**src/rtl/pc_pkg.sv**
```systemverilog
// Shared definitions for the PC sequencer: datapath widths, default reset PC,
// next-PC source encoding and the J-type target helper.
package pc_pkg;

   localparam int ADDR_W = 32;
   localparam int JIDX_W = 26;

   localparam logic [ADDR_W-1:0] DEFAULT_RESET_PC = 32'h0000_0000;

   typedef enum logic [1:0] {
      SRC_SEQ,
      SRC_BRANCH,
      SRC_JUMP,
      SRC_RETURN
   } pc_src_e;

   // J-type target is a concatenation with the PC+4 region bits, never a sum.
   function automatic logic [ADDR_W-1:0] jump_target(input logic [ADDR_W-1:0] seq_pc,
                                                      input logic [JIDX_W-1:0] index);
      return {seq_pc[ADDR_W-1:ADDR_W-4], index, 2'b00};
   endfunction

endpackage

```
**src/rtl/return_addr_stack.sv**
```systemverilog
// Circular return-address stack: push/pop with a wrapping top pointer and
// overwrite-oldest on full. DEPTH must be a power of two, at least 2.
module return_addr_stack
   import pc_pkg::*;
#(
   parameter int DEPTH = 4,
   parameter int WIDTH = ADDR_W
) (
   input  logic                     clock,
   input  logic                     reset_n,
   input  logic                     push,
   input  logic                     pop,
   input  logic [WIDTH-1:0]         push_data,
   output logic [WIDTH-1:0]         top,
   output logic [$clog2(DEPTH):0]   count
);

   localparam int PTR_W = $clog2(DEPTH);
   localparam int CNT_W = PTR_W + 1;

   logic [WIDTH-1:0] mem [DEPTH];
   logic [PTR_W-1:0] wr_ptr;
   logic [PTR_W-1:0] top_ptr;

   // NOTE: the storage array has no reset; count qualifies every entry, so a
   // reset here would only cost flops without changing behaviour.
   always_ff @(posedge clock) begin
      if (push) begin
         mem[wr_ptr] <= push_data;
      end
   end

   // NOTE: sequential state uses non-blocking assignments so every flop
   // samples pre-edge values regardless of statement order.
   always_ff @(posedge clock or negedge reset_n) begin
      if (!reset_n) begin
         wr_ptr <= '0;
         count  <= '0;
      end else if (push) begin
         // When full, wr_ptr already addresses the oldest entry.
         wr_ptr <= wr_ptr + 1'b1;
         if (count != CNT_W'(DEPTH)) begin
            count <= count + 1'b1;
         end
      end else if (pop && (count != '0)) begin
         wr_ptr <= wr_ptr - 1'b1;
         count  <= count - 1'b1;
      end
   end

   assign top_ptr = wr_ptr - 1'b1;
   assign top     = mem[top_ptr];

endmodule

```
**src/rtl/pc_sequencer.sv**
```systemverilog
// Program-counter owner: arbitrates branch/jump/return redirects into the next
// fetch address. Optional return-address stack checker under PC_SEQ_RAS_EN.
module pc_sequencer
   import pc_pkg::*;
#(
   parameter logic [ADDR_W-1:0] RESET_PC  = DEFAULT_RESET_PC,
   parameter int                RAS_DEPTH = 4
) (
   input  logic                         clock,
   input  logic                         reset_n,
   input  logic                         stall,
   input  logic                         branch_valid,
   input  logic [ADDR_W-1:0]            branch_target,
   input  logic                         jump_valid,
   input  logic [JIDX_W-1:0]            jump_index,
   input  logic                         link,
   input  logic                         return_valid,
   input  logic [ADDR_W-1:0]            jr_target,
   output logic [ADDR_W-1:0]            pc,
   output logic [ADDR_W-1:0]            pc_plus4,
   output logic                         redirect,
   output logic                         ras_mismatch,
   output logic [$clog2(RAS_DEPTH):0]   ras_count
);

   pc_src_e           src;
   logic [ADDR_W-1:0] next_pc;

   assign pc_plus4 = pc + 32'd4;

   // NOTE: src and next_pc get defaults first so no path leaves them
   // unassigned, which would otherwise infer latches.
   always_comb begin
      src     = SRC_SEQ;
      next_pc = pc_plus4;
      if (branch_valid) begin
         src     = SRC_BRANCH;
         next_pc = branch_target;
      end else if (jump_valid) begin
         src     = SRC_JUMP;
         next_pc = jump_target(pc_plus4, jump_index);
      end else if (return_valid) begin
         src     = SRC_RETURN;
         next_pc = jr_target;
      end
   end

   always_ff @(posedge clock or negedge reset_n) begin
      if (!reset_n) begin
         pc       <= RESET_PC;
         redirect <= 1'b0;
      end else if (!stall) begin
         pc       <= next_pc;
         redirect <= (src != SRC_SEQ);
      end
   end

`ifdef PC_SEQ_RAS_EN
   logic              ras_push;
   logic              ras_pop;
   logic              ras_empty;
   logic [ADDR_W-1:0] ras_top;

   // Only the winning request may touch the stack.
   assign ras_empty = (ras_count == '0);
   assign ras_push  = !stall && (src == SRC_JUMP) && link;
   assign ras_pop   = !stall && (src == SRC_RETURN) && !ras_empty;

   return_addr_stack #(
      .DEPTH (RAS_DEPTH),
      .WIDTH (ADDR_W)
   ) u_ras (
      .clock     (clock),
      .reset_n   (reset_n),
      .push      (ras_push),
      .pop       (ras_pop),
      .push_data (pc_plus4),
      .top       (ras_top),
      .count     (ras_count)
   );

   // The stack only predicts; jr_target always steers the PC.
   always_ff @(posedge clock or negedge reset_n) begin
      if (!reset_n) begin
         ras_mismatch <= 1'b0;
      end else if (!stall) begin
         ras_mismatch <= (src == SRC_RETURN) && (ras_empty || (ras_top != jr_target));
      end
   end
`else
   logic unused_link;

   assign unused_link  = link;
   assign ras_mismatch = 1'b0;
   assign ras_count    = '0;
`endif

endmodule

```
**config.mk**
```make
export PLATFORM = asap7
export DESIGN_NAME = pc_sequencer
export DESIGN_NICKNAME = d
export VERILOG_FILES = /design/src/rtl/pc_pkg.sv /design/src/rtl/return_addr_stack.sv /design/src/rtl/pc_sequencer.sv
export SDC_FILE = /design/constraint.sdc
export NUM_CORES = 1
export LEC_CHECK = 0
export ABC_CLOCK_PERIOD_IN_PS = 618
export BUFFER_PORTS_ARGS = -buffer_cell BUFx3_ASAP7_75t_R
export CAP_MARGIN = 40
export CORE_ASPECT_RATIO = 0.8
export CORE_MARGIN = 1
export CORE_UTILIZATION = 53
export CORNER = TC
export CTS_CLUSTER_DIAMETER = 30
export DETAILED_ROUTE_END_ITERATION = 10
export PLACE_DENSITY_LB_ADDON = 0.08
export SYNTH_ARGS = -nofsm -noshare
export SYNTH_HDL_FRONTEND = slang
export SYNTH_SLANG_ARGS = --single-unit
```
**constraint.sdc**
```tcl
# times in ps, capacitances in fF
create_clock -name clock -period 618 [get_ports clock]
set_input_delay 30.9 -clock clock [delete_from_list [all_inputs] [get_ports clock]]
set_output_delay 30.9 -clock clock [all_outputs]
set_load 3 [all_outputs]
```
==> results of run 1 <==
[metrics by stage]
| step | area [µm²] | util [%] | worst slack (ps) | hold WS [ps] | cells |
|---|---|---|---|---|---|
| floorplan | 45.8 | - | 256 | 9.74 | 385 |
| global placement | 59.2 | 74.5 | 211 | 47.8 | 574 |
| detailed placement | 59.2 | 74.5 | 207 | 48.4 | 574 |
| CTS | 60.1 | 75.6 | 146 | 4.23 | 584 |
| global route | 60.1 | 75.6 | 129 | 0.596 | 584 |
| finish | 60.1 | 75.6 | 139 | 0.250 | 584 |
[area by class of cell]
class | count | area, µm² | area share (%)
timing repair buffer | 164 | 14.3 | 23.8
sequential | 33 | 12.5 | 20.8
tie | 37 | 1.62 | 2.69
tap | 58 | 1.69 | 2.82
clock buffer | 7 | 0.612 | 1.02
inverter | 43 | 1.88 | 3.13
multi-input combinational | 242 | 27.5 | 45.7
[path summary, 6_finish.rpt]
path,startpoint,endpoint,cells past startpoint
setup / recovery,pc[2]$_DFFE_PN0N_,pc_plus4[31],6
setup reg to reg,pc[2]$_DFFE_PN0N_,pc[31]$_DFFE_PN0N_,5
min in group clock,jr_target[20],pc[20]$_DFFE_PN0N_,3
hold reg to reg,pc[1]$_DFFE_PN0P_,pc[1]$_DFFE_PN0P_,1
max in group asynchronous,reset_n,pc[25]$_DFFE_PN0N_,2
hold / removal,reset_n,pc[8]$_DFFE_PN0N_,2
[logic make-up after synthesis]
group	after synthesis
AO/OA/AOI/OAI	128
XOR/XNOR	19
flip-flops	33
AND/OR/NAND/NOR	95
other	2
buffers and inverters	73
[sequential cells by signal (all words and copies together), names as in the netlist]
| signal | count |
|---|---|
| redirect | 1 |
| pc | 32 |
[timing repair]
item / 4_1_cts / 5_1_grt
hold buffers: 3 / 0
setup buffers: 0 / 0
hold endpoints to repair: 34 / 0
[routing by layer]
| metal | GRT usage [%] | routed length, µm | vias to the layer above | part of all wire (%) |
|---|---|---|---|---|
| M1 | - | - | 1599 | - |
| M2 | 27.2 | 415 | 2283 | 31 |
| M3 | 23.9 | 596 | 442 | 45 |
| M4 | 5.17 | 213 | 118 | 16 |
| M5 | 5.49 | 105 | 2 | 7.9 |
| M6 | 0 | 0 | 0 | 0 |
| M7 | 0 | 0 | - | 0 |
[where the power goes]
part	internal, mW	switching (mW)
registers	0.0616	0.0117
clock network	0.0152	0.0206
logic	0.0616	0.0555
[placed cells by master (no fill, tap or decap)]
master / n
AND2x2: 15
AND3x1: 8
AND4x1: 3
AO211x2: 1
AO21x1: 23
AO221x1: 31
AO222x2: 4
AO22x1: 11
AO32x1: 1
AOI211x1: 1
AOI21x1: 7
AOI221x1: 1
AOI22x1: 1
BUFx2: 9
BUFx3: 161
BUFx8: 1
DFFASRHQNx1: 33
INVx1: 43
NAND2x1: 5
NOR2x1: 9
NOR3x1: 4
OA211x2: 15
OA21x2: 27
OA22x2: 1
OAI21x1: 4
OR2x2: 10
OR2x4: 1
OR3x1: 25
OR4x1: 13
OR5x1: 2
TIEHIx1: 33
TIELOx1: 4
XNOR2x2: 18
XOR2x2: 1
[worst max-delay path, delay by kind of cell (launching register included)]
family / cells / cell delay (ps)
simple gates: 4 / 243
flops: 1 / 89
xor+xnor: 1 / 38
buf+inv: 1 / 21
==> key figures, run 1 <==
Critical path
  • Top cell by count, worst path: OR3x1
  • CP Capture Type: primary output
  • Max FO, Critical Path: 11
  • CP Cell Sequence: OR5x1 > OR3x1 > OR3x1 > NOR2x1 > XNOR2x2 > BUFx3
  • Kind of critical path: flip-flop to primary output
  • Required @ worst endpoint: 587 ps
  • CP Data Arrival Time: 448 ps
  • Reg2Reg Setup Slack: 231 ps
  • Startpoint class of the critical path: flip-flop
  • CP max-delay cell: DFFASRHQNx1
  • CP peak stage delay: a little under 90 ps

Timing
  • Final period util: between 70 and 80%
  • Fin. Hold Viols: 0
  • Unrepaired setup endpoints after global routing: no
  • Clk_skew: 5.02 ps
  • Fmax: 2090 MHz
  • Measured slew at the worst slew-check pin: 244 ps
  • Setup_tns: 0 ps
  • Max transition margin: 23.7%
  • Setup violations, final: 0
  • Minimum clock period: approximately 480 ps
  • Final slew viol count: 0

Placement
  • RePlAce Congestion: between 0.6 and 0.7
  • IO Port Bufs: 160
  • Post-DP HPWL: 1040 µm

Routing
  • DRT iter0 DRCs: around 180
  • Post-DR vias/cell: 7.61
  • Router iterations before antenna repair: 5
  • Wirelength per Cell: 2.28 µm
  • DR vias: ~4400
  • Routed Wire Length: 1330 µm
  • Post-route ant nets: 0
  • # DRC: 0

Outcome
  • Status: complete, no violations

Cells and area
  • Fraction of layout cells with a size suffix above 1: 50.2%
  • Layout area overhead: 35.6%
  • Nets@finish: between 600 and 700
  • # diodes: 0
  • Filler instances: 456

CTS
  • H-tree levels: 2
  • Clk Latency, worst-skew pair: 51 ps
  • CTS sink count: 33
  • CTS tree: done
  • CTS Buf Count: 5
  • Root Buffer: BUFx2
  • Resized Gates After CTS: 0
  • Clk buf depth: 2
  • Reg clk slew, reported paths: 29 ps

Worst hold path
  • Hold crit path type: input port to async pin

Floorplanning
  • Die area: approximately 120 µm²
  • CORE AREA: 79.5 µm²
  • Die X-Extent: 12.2 µm
  • Initial Util: roughly 56%
  • Die height: 10.2 µm
  • I/O pin total: 166
  • Row cnt: 29

Synthesis
  • Compound-Gate Fraction of Synth Area: 35.0%
  • Top-count cell post-synth: INVx1
  • Top post-synthesis cells by area: DFFASRHQNx1 28%, AO221x1 10%, XNOR2x2 6.5%
  • Simple-Gate Fraction of Synth Area: 20.1%
  • Register area share after synthesis: 28.2%
  • Post-synth top area cell: DFFASRHQNx1
  • Mapped Cells: 350
  • Commonest cells in the netlist: 43 x INVx1, 33 x DFFASRHQNx1, 31 x AO221x1
  • Post-synth top flop: DFFASRHQNx1
  • Number of synthesized register bits: 33
  • Top cell type's share of synthesized area: 28.2%
  • Mapped Area: 44.3 µm²
  • Post-synth cell types: 34
  • Asr flop ratio synth: 100%
  • Main combinational cell family by area after synthesis: compound AO/OA/AOI/OAI gates
  • Post-synthesis xor/xnor area fraction: under 10%
  • Yosys warns: 1
  • Post-synthesis adder-cell area fraction: 0%
  • Post-synthesis area per instance: 0.127 µm²

Power and ir drop
  • Leak: around 45 nW
  • PD cells: 3770 nW/µm²
  • Tot Pwr: 226 µW
  • Max VDD drop: 0.00141 V

Global route
  • GRT Residual Overflow: 0
  • First-pass GRT wire length: 1990 µm
  • Vias in the first global route: 4287
  • Largest net degree at the start of global routing: 35
  • Gr usage total: roughly an eighth

Job
  • Maxcap violations: 0
Note: power is estimated with default switching activity, not from simulation.
==> run 2: changes to the inputs <==
--- a/config.mk
+++ b/config.mk
@@ -5,12 +5,12 @@
 export SDC_FILE = /design/constraint.sdc
 export NUM_CORES = 1
 export LEC_CHECK = 0
-export ABC_CLOCK_PERIOD_IN_PS = 618
+export ABC_CLOCK_PERIOD_IN_PS = 410
 export BUFFER_PORTS_ARGS = -buffer_cell BUFx3_ASAP7_75t_R
 export CAP_MARGIN = 40
 export CORE_ASPECT_RATIO = 0.8
 export CORE_MARGIN = 1
-export CORE_UTILIZATION = 53
+export CORE_UTILIZATION = 44
 export CORNER = TC
 export CTS_CLUSTER_DIAMETER = 30
 export DETAILED_ROUTE_END_ITERATION = 10
==> constraint.sdc (replaced) <==
# times in ps, capacitances in fF
create_clock -name clock -period 410 [get_ports clock]
set_input_delay 20.5 -clock clock [delete_from_list [all_inputs] [get_ports clock]]
set_output_delay 20.5 -clock clock [all_outputs]
set_load 3 [all_outputs]
==> key figures, run 2 (synthesis gave the netlist of run 1 again) <==
Outcome
  • Status: complete, no violations (unchanged)

Cells and area
  • Nets@finish: 642 (was 623)
  • Filler instances: 539 (was 456)
  • Layout area overhead: 40.6% (was 35.6%)
  • Most frequent cells in the layout: 173 x BUFx3, 43 x INVx1, 33 x DFFASRHQNx1, 33 x TIEHIx1, 31 x AO221x1 (was 161 x BUFx3, 43 x INVx1, 33 x DFFASRHQNx1, 33 x TIEHIx1, 31 x AO221x1)
  • Top Registers: pc (32), redirect (1) (unchanged)
  • FF+latch area: 12.5 µm² (unchanged)
  • Largest register FFs: 32 (unchanged)
  • Cell Count, Final, Fillers Out: 610 (was 584)
  • Fraction of layout cells with a size suffix above 1: 52.4% (was 50.2%)
  • # diodes: 0 (unchanged)
  • Top reg by flops: pc (unchanged)
  • Most common cell after layout, fill and taps aside: BUFx3 (unchanged)
  • Multi-input logic area: 27.5 µm² (about the same)

Timing
  • Setup violations, final: 0 (unchanged)
  • Final slew viol count: 0 (unchanged)
  • Fmax: 2490 MHz
  • Minimum clock period: 402 ps
  • Final period util: 97.9%
  • Clk_skew: 3.71 ps (was 5.02 ps)
  • Fin. Hold Viols: 0 (unchanged)
  • Final worst slack: 8.49 ps (was 139 ps)
  • Measured slew at the worst slew-check pin: 168 ps (was 244 ps)
  • Unrepaired setup endpoints after global routing: no (unchanged)
  • Setup_tns: 0 ps (unchanged)
  • Max transition margin: 47.4% (was 23.7%)

Power and ir drop
  • Psw: 138 µW (was 87.8 µW)
  • Comb power frac: 49.5% (was 51.8%)
  • Clk pwr share: 21.3% (was 15.8%)
  • P_int: 236 µW (was 138 µW)
  • Tot Pwr: 374 µW (was 226 µW)
  • Leak: 47.2 nW (was 44.5 nW)
  • Reg power frac: 29.2% (was 32.4%)
  • Sw Ratio: 36.8% (was 38.8%)
  • PD cells: 6000 nW/µm² (was 3770 nW/µm²)
  • Max VDD drop: 0.00384 V (was 0.00141 V)

CTS
  • Root Buffer: BUFx4 (was BUFx2)
  • Clk Latency, worst-skew pair: 56 ps (was 51 ps)
  • H-tree levels: 2 (unchanged)
  • CTS tree: done (unchanged)
  • CTS sink count: 33 (unchanged)
  • Clk buf depth: 2 (unchanged)
  • CTS Buf Count: 5 (unchanged)
  • Reg clk slew, reported paths: 23 ps (was 29 ps)

Critical path
  • CP Capture Type: primary output (unchanged)
  • Reg2Reg Setup Slack: 78 ps (was 231 ps)
  • Worst reg2reg startpoint: pc[4]$_DFFE_PN0N_ (was pc[2]$_DFFE_PN0N_)
  • Max FO, Critical Path: 8 (was 11)
  • Worst r2r path cells: 6 (was 5)
  • Worst reg2reg path endpoint: pc[23]$_DFFE_PN0N_ (was pc[31]$_DFFE_PN0N_)
  • Startpoint class of the critical path: flip-flop (unchanged)
  • Kind of critical path: flip-flop to primary output (unchanged)
  • CP Data Arrival Time: 381 ps (was 448 ps)
  • Required @ worst endpoint: 390 ps (was 587 ps)

Placement
  • IO Port Bufs: 160 (unchanged)
  • Post-DP HPWL: 1060 µm (was 1040 µm)
  • Dpl cells: 584 (was 574)
  • RePlAce Congestion: 0.585 (was 0.613)
  • Place WS: 57.5 ps (was 207 ps)

Worst hold path
  • Hold crit path type: input port to flip-flop (was input port to async pin)
  • Hold depth: 3
  • Min-delay src: branch_target[15]
  • Worst hold endpoint: pc[15]$_DFFE_PN0N_

Global route
  • Gr usage total: 11.5% (was 12.6%)
  • GRT Residual Overflow: 0 (unchanged)
  • Largest net degree at the start of global routing: 36 (was 35)
  • First-pass GRT wire length: 2150 µm (was 1990 µm)
  • Vias in the first global route: 4268 (was 4287)

Routing
  • Routed Wire Length: 1400 µm (was 1330 µm)
  • DR vias: 4607 (was 4444)
  • # DRC: 0 (unchanged)
  • Post-route ant nets: 0 (unchanged)
  • Post-DR vias/cell: 7.55 (was 7.61)
  • Router iterations before antenna repair: 4 (was 5)
  • Wirelength per Cell: 2.30 µm (was 2.28 µm)
  • DRT iter0 DRCs: 166 (was 176)

Floorplanning
  • Die X-Extent: 13.2 µm (was 12.2 µm)
  • Initial Util: 45.9% (was 55.7%)
  • Die height: 11.0 µm (was 10.2 µm)
  • CORE AREA: 96.6 µm² (was 79.5 µm²)
  • Row cnt: 32 (was 29)
  • I/O pin total: 166 (unchanged)
  • Die area: 145 µm² (was 124 µm²)

Job
  • Maxcap violations: 0 (unchanged)
[run 2: cell count changes in the layout (fill, tap and decap cells not counted), sizes merged]
cell	delta
BUF	+20
[run 2: what timing repair did]
item	CTS	global route
endpoints found under the setup margin	1	2
resized for setup	2	0
hold buffers	9	0
setup buffers	0	9
pin swaps	0	0
endpoints found under the hold margin	37	0
[run 2: worst max path at each step]
stage / startpoint / end / slack (ps) / depth (start not counted)
floorplan: pc[2]$_DFFE_PN0N_ / pc_plus4[31] / 58 / 7
global placement: pc[3]$_DFFE_PN0N_ / pc_plus4[20] / 59 / 6
detailed placement: pc[3]$_DFFE_PN0N_ / pc_plus4[20] / 57 / 6
CTS: pc[3]$_DFFE_PN0N_ / pc_plus4[20] / 3 / 6
global route: pc[15]$_DFFE_PN0N_ / pc_plus4[31] / 0.04 / 6
finish: pc[4]$_DFFE_PN0N_ / pc_plus4[20] / 8 / 6
[run 2: layout make-up]
class / count / area share (%)
tie: 37 / 2.60
tap: 64 / 3.00
inverter: 43 / 3.02
clock buffer: 8 / 1.59
multi-input combinational: 242 / 44.1
sequential: 33 / 20.1
timing repair buffer: 183 / 25.6
[run 2: critical path, cell delays in order, from the launching register on]
cell and delay [ps]:
DFFASRHQNx1 72, OR5x2 76, OR4x2 64, OR4x1 48, XNOR2x2 34, INVx1 9
BUFx3 20
[run 2: metal layers]
metal  share of wire [%]  routed length, µm  global-route usage (%)
M7                     0                  0                       0
M2                    37                515                    26.4
M6                     0                  0                       0
M5                   7.9                110                    5.61
M3                    43                601                    20.3
M4                    12                174                    4.60
[run 2: power by group through the flow]
stage	clock (mW)	sequential, mW	combinational [mW]
after floorplan	0	0.109	0.108
after global placement	0	0.112	0.176
after detailed placement	0	0.112	0.177
after CTS	0.0800	0.110	0.179
after global routing	0.0832	0.110	0.192
final	0.0795	0.109	0.185
[run 2: stage by stage]
stage,hold WS (ps),cell area (µm²),utilization (%)
floorplan,-0.663,45.8,-
global placement,37.9,59.8,61.9
detailed placement,38.5,59.8,61.9
CTS,1.73,61.5,63.7
global route,0.636,62.3,64.5
finish,2.23,62.3,64.5
==> run 3: changes to the inputs <==
--- a/config.mk
+++ b/config.mk
@@ -14,7 +14,7 @@
 export CORNER = TC
 export CTS_CLUSTER_DIAMETER = 30
 export DETAILED_ROUTE_END_ITERATION = 10
-export PLACE_DENSITY_LB_ADDON = 0.08
+export PLACE_DENSITY_LB_ADDON = 0.2
 export SYNTH_ARGS = -nofsm -noshare
 export SYNTH_HDL_FRONTEND = slang
 export SYNTH_SLANG_ARGS = --single-unit
==> key figures, run 3 (synthesis gave the netlist of run 1 again) <==
Cells and area
  • Multi-input logic area: 27.5 µm² (unchanged)
  • Most frequent cells in the layout: 173 x BUFx3, 43 x INVx1, 33 x DFFASRHQNx1, 33 x TIEHIx1, 31 x AO221x1 (unchanged)
  • FF+latch area: 12.5 µm² (unchanged)
  • Cell Count, Final, Fillers Out: 609 (was 610)
  • Top reg by flops: pc (unchanged)
  • Layout area overhead: 40.1% (was 40.6%)
  • # diodes: 0 (unchanged)
  • Fraction of layout cells with a size suffix above 1: 52.3% (was 52.4%)
  • Filler instances: 550 (was 539)
  • Largest register FFs: 32 (unchanged)
  • Nets@finish: 641 (was 642)
  • Top Registers: pc (32), redirect (1) (unchanged)
  • Most common cell after layout, fill and taps aside: BUFx3 (unchanged)

Placement
  • Dpl cells: 583 (was 584)
  • IO Port Bufs: 160 (unchanged)
  • RePlAce Congestion: 0.576 (was 0.585)
  • Post-DP HPWL: 1060 µm (about the same)

Floorplanning
  • Die X-Extent: 13.2 µm (unchanged)
  • I/O pin total: 166 (unchanged)
  • Row cnt: 32 (unchanged)
  • CORE AREA: 96.6 µm² (unchanged)
  • Initial Util: 45.9% (unchanged)
  • Die height: 11.0 µm (unchanged)
  • Die area: 145 µm² (unchanged)

Routing
  • Routed Wire Length: 1410 µm (was 1400 µm)
  • Router iterations before antenna repair: 4 (unchanged)
  • # DRC: 0 (unchanged)
  • Post-DR vias/cell: 7.50 (was 7.55)
  • Post-route ant nets: 0 (unchanged)
  • DRT iter0 DRCs: 116 (was 166)
  • Wirelength per Cell: 2.31 µm (was 2.30 µm)
  • DR vias: 4566 (was 4607)

Critical path
  • CP Cell Sequence: OR4x1 > OR4x1 > OR3x1 > NOR2x1 > XNOR2x2 > BUFx3 (was OR5x2 > OR4x2 > OR4x1 > XNOR2x2 > INVx1 > BUFx3)
  • Top delay family on crit path: simple AND/OR/NAND/NOR gates (unchanged)
  • CP peak stage delay: 79 ps (was 76 ps)
  • Reg2Reg Setup Slack: 80 ps (was 78 ps)
  • Required @ worst endpoint: 390 ps (about the same)
  • CP Capture Type: primary output (unchanged)
  • Startpoint class of the critical path: flip-flop (unchanged)
  • Max FO, Critical Path: 5 (was 8)
  • CP Data Arrival Time: 378 ps (was 381 ps)
  • Kind of critical path: flip-flop to primary output (unchanged)
  • Top cell by count, worst path: OR4x1
  • CP Buf/Inv Count: 1 (was 2)
  • CP max-delay cell: DFFASRHQNx1 (was OR5x2)

Power and ir drop
  • Psw: 137 µW (was 138 µW)
  • P_int: 224 µW (was 236 µW)
  • Tot Pwr: 361 µW (was 374 µW)
  • Max VDD drop: 0.00270 V (was 0.00384 V)
  • Sw Ratio: 38.0% (was 36.8%)
  • Leak: 47.1 nW (was 47.2 nW)
  • PD cells: 5820 nW/µm² (was 6000 nW/µm²)
  • Comb power frac: 51.0% (was 49.5%)
  • Clk pwr share: 18.9% (was 21.3%)
  • Reg power frac: 30.1% (was 29.2%)

Global route
  • GRT Residual Overflow: 0 (unchanged)
  • Gr usage total: 11.3% (was 11.5%)
  • First-pass GRT wire length: 2110 µm (was 2150 µm)
  • Vias in the first global route: 4211 (was 4268)
  • Largest net degree at the start of global routing: 35 (was 36)

CTS
  • Clk buf depth: 2 (unchanged)
  • Reg clk slew, reported paths: 22 ps (was 23 ps)
  • CTS Buf Count: 5 (unchanged)
  • Clk Latency, worst-skew pair: 56 ps (about the same)
  • CTS tree: done (unchanged)
  • CTS sink count: 33 (unchanged)
  • Root Buffer: BUFx4 (unchanged)
  • H-tree levels: 2 (unchanged)

Timing
  • Minimum clock period: 398 ps (was 402 ps)
  • Fin. Hold Viols: 0 (unchanged)
  • Setup violations, final: 0 (unchanged)
  • Fmax: 2510 MHz (was 2490 MHz)
  • Max transition margin: 51.0% (was 47.4%)
  • Setup_tns: 0 ps (unchanged)
  • Measured slew at the worst slew-check pin: 157 ps (was 168 ps)
  • Final period util: 97.1% (was 97.9%)
  • Final slew viol count: 0 (unchanged)
  • Clk_skew: 4.29 ps (was 3.71 ps)
  • Unrepaired setup endpoints after global routing: no (unchanged)
  • WHS: 2.06 ps (was 2.23 ps)

Outcome
  • Status: complete, no violations (unchanged)

Job
  • Maxcap violations: 0 (unchanged)

Worst hold path
  • Hold crit path type: input port to flip-flop (unchanged)
run 3: cell types whose count changed in the layout (fill, tap and decap cells not counted):
cell / delta
BUFx2: -1
INVx3: +1
BUFx8: +1
BUFx10: -2
run 3: per-layer routing:
layer  GRT usage (%)  vias to the layer above  wire length, µm
M6                 0                        0                0
M1                 -                     1636                -
M7                 0                        -                0
M2              25.7                     2388              499
M3              20.5                      437              606
M4              4.47                      105              196
M5              5.18                        0              103
run 3: layout make-up:
type / count / area share, %
Inverter: 43 / 3.03
Tap cell: 64 / 3.01
Multi-Input combinational cell: 242 / 44.3
Sequential cell: 33 / 20.2
Clock buffer: 7 / 1.22
Tie cell: 37 / 2.61
Timing Repair Buffer: 182 / 25.6
Clock inverter: 1 / 0.117
run 3: worst paths after layout:
| kind | start | endpoint | depth (start not counted) |
|---|---|---|---|
| worst max register to register | pc[3]$_DFFE_PN0N_ | pc[23]$_DFFE_PN0N_ | 6 |
| worst max-delay path | pc[15]$_DFFE_PN0N_ | pc_plus4[31] | 6 |
| min in group asynchronous | reset_n | pc[14]$_DFFE_PN0N_ | 3 |
| worst min-delay path | branch_target[3] | pc[3]$_DFFE_PN0N_ | 3 |
| max in group asynchronous | reset_n | pc[30]$_DFFE_PN0N_ | 3 |
| worst min register to register | pc[1]$_DFFE_PN0P_ | pc[1]$_DFFE_PN0P_ | 1 |
run 3: worst min-delay path, stage by stage:
cell    delay [ps]
BUFx3           13
OA21x2          21
AO22x1          18
run 3: power groups by stage:
stage	Combinational, mW	Sequential, mW	Clock [mW]
finish	0.184	0.109	0.0682
global route	0.191	0.110	0.0717
CTS	0.179	0.109	0.0690
detailed placement	0.177	0.111	0
global placement	0.176	0.111	0
floorplan	0.108	0.109	0
run 3: metrics by stage:
step | area (µm²) | utilization, % | worst slack, ps
2_1_floorplan | 45.8 | - | 58.4
3_3_place_gp | 59.7 | 61.9 | 59.1
3_5_place_dp | 59.7 | 61.9 | 55.3
4_1_cts | 61.1 | 63.3 | 2.04
5_1_grt | 62.1 | 64.3 | 1.00
6_report | 62.1 | 64.3 | 11.9
run 3: timing repair:
action / CTS / global route
endpoints found under the hold margin: 37 / 1
hold buffers: 7 / 1
pin swaps: 0 / 1
setup buffers: 0 / 10
endpoints found under the setup margin: 1 / 2
gates resized for setup: 2 / 0
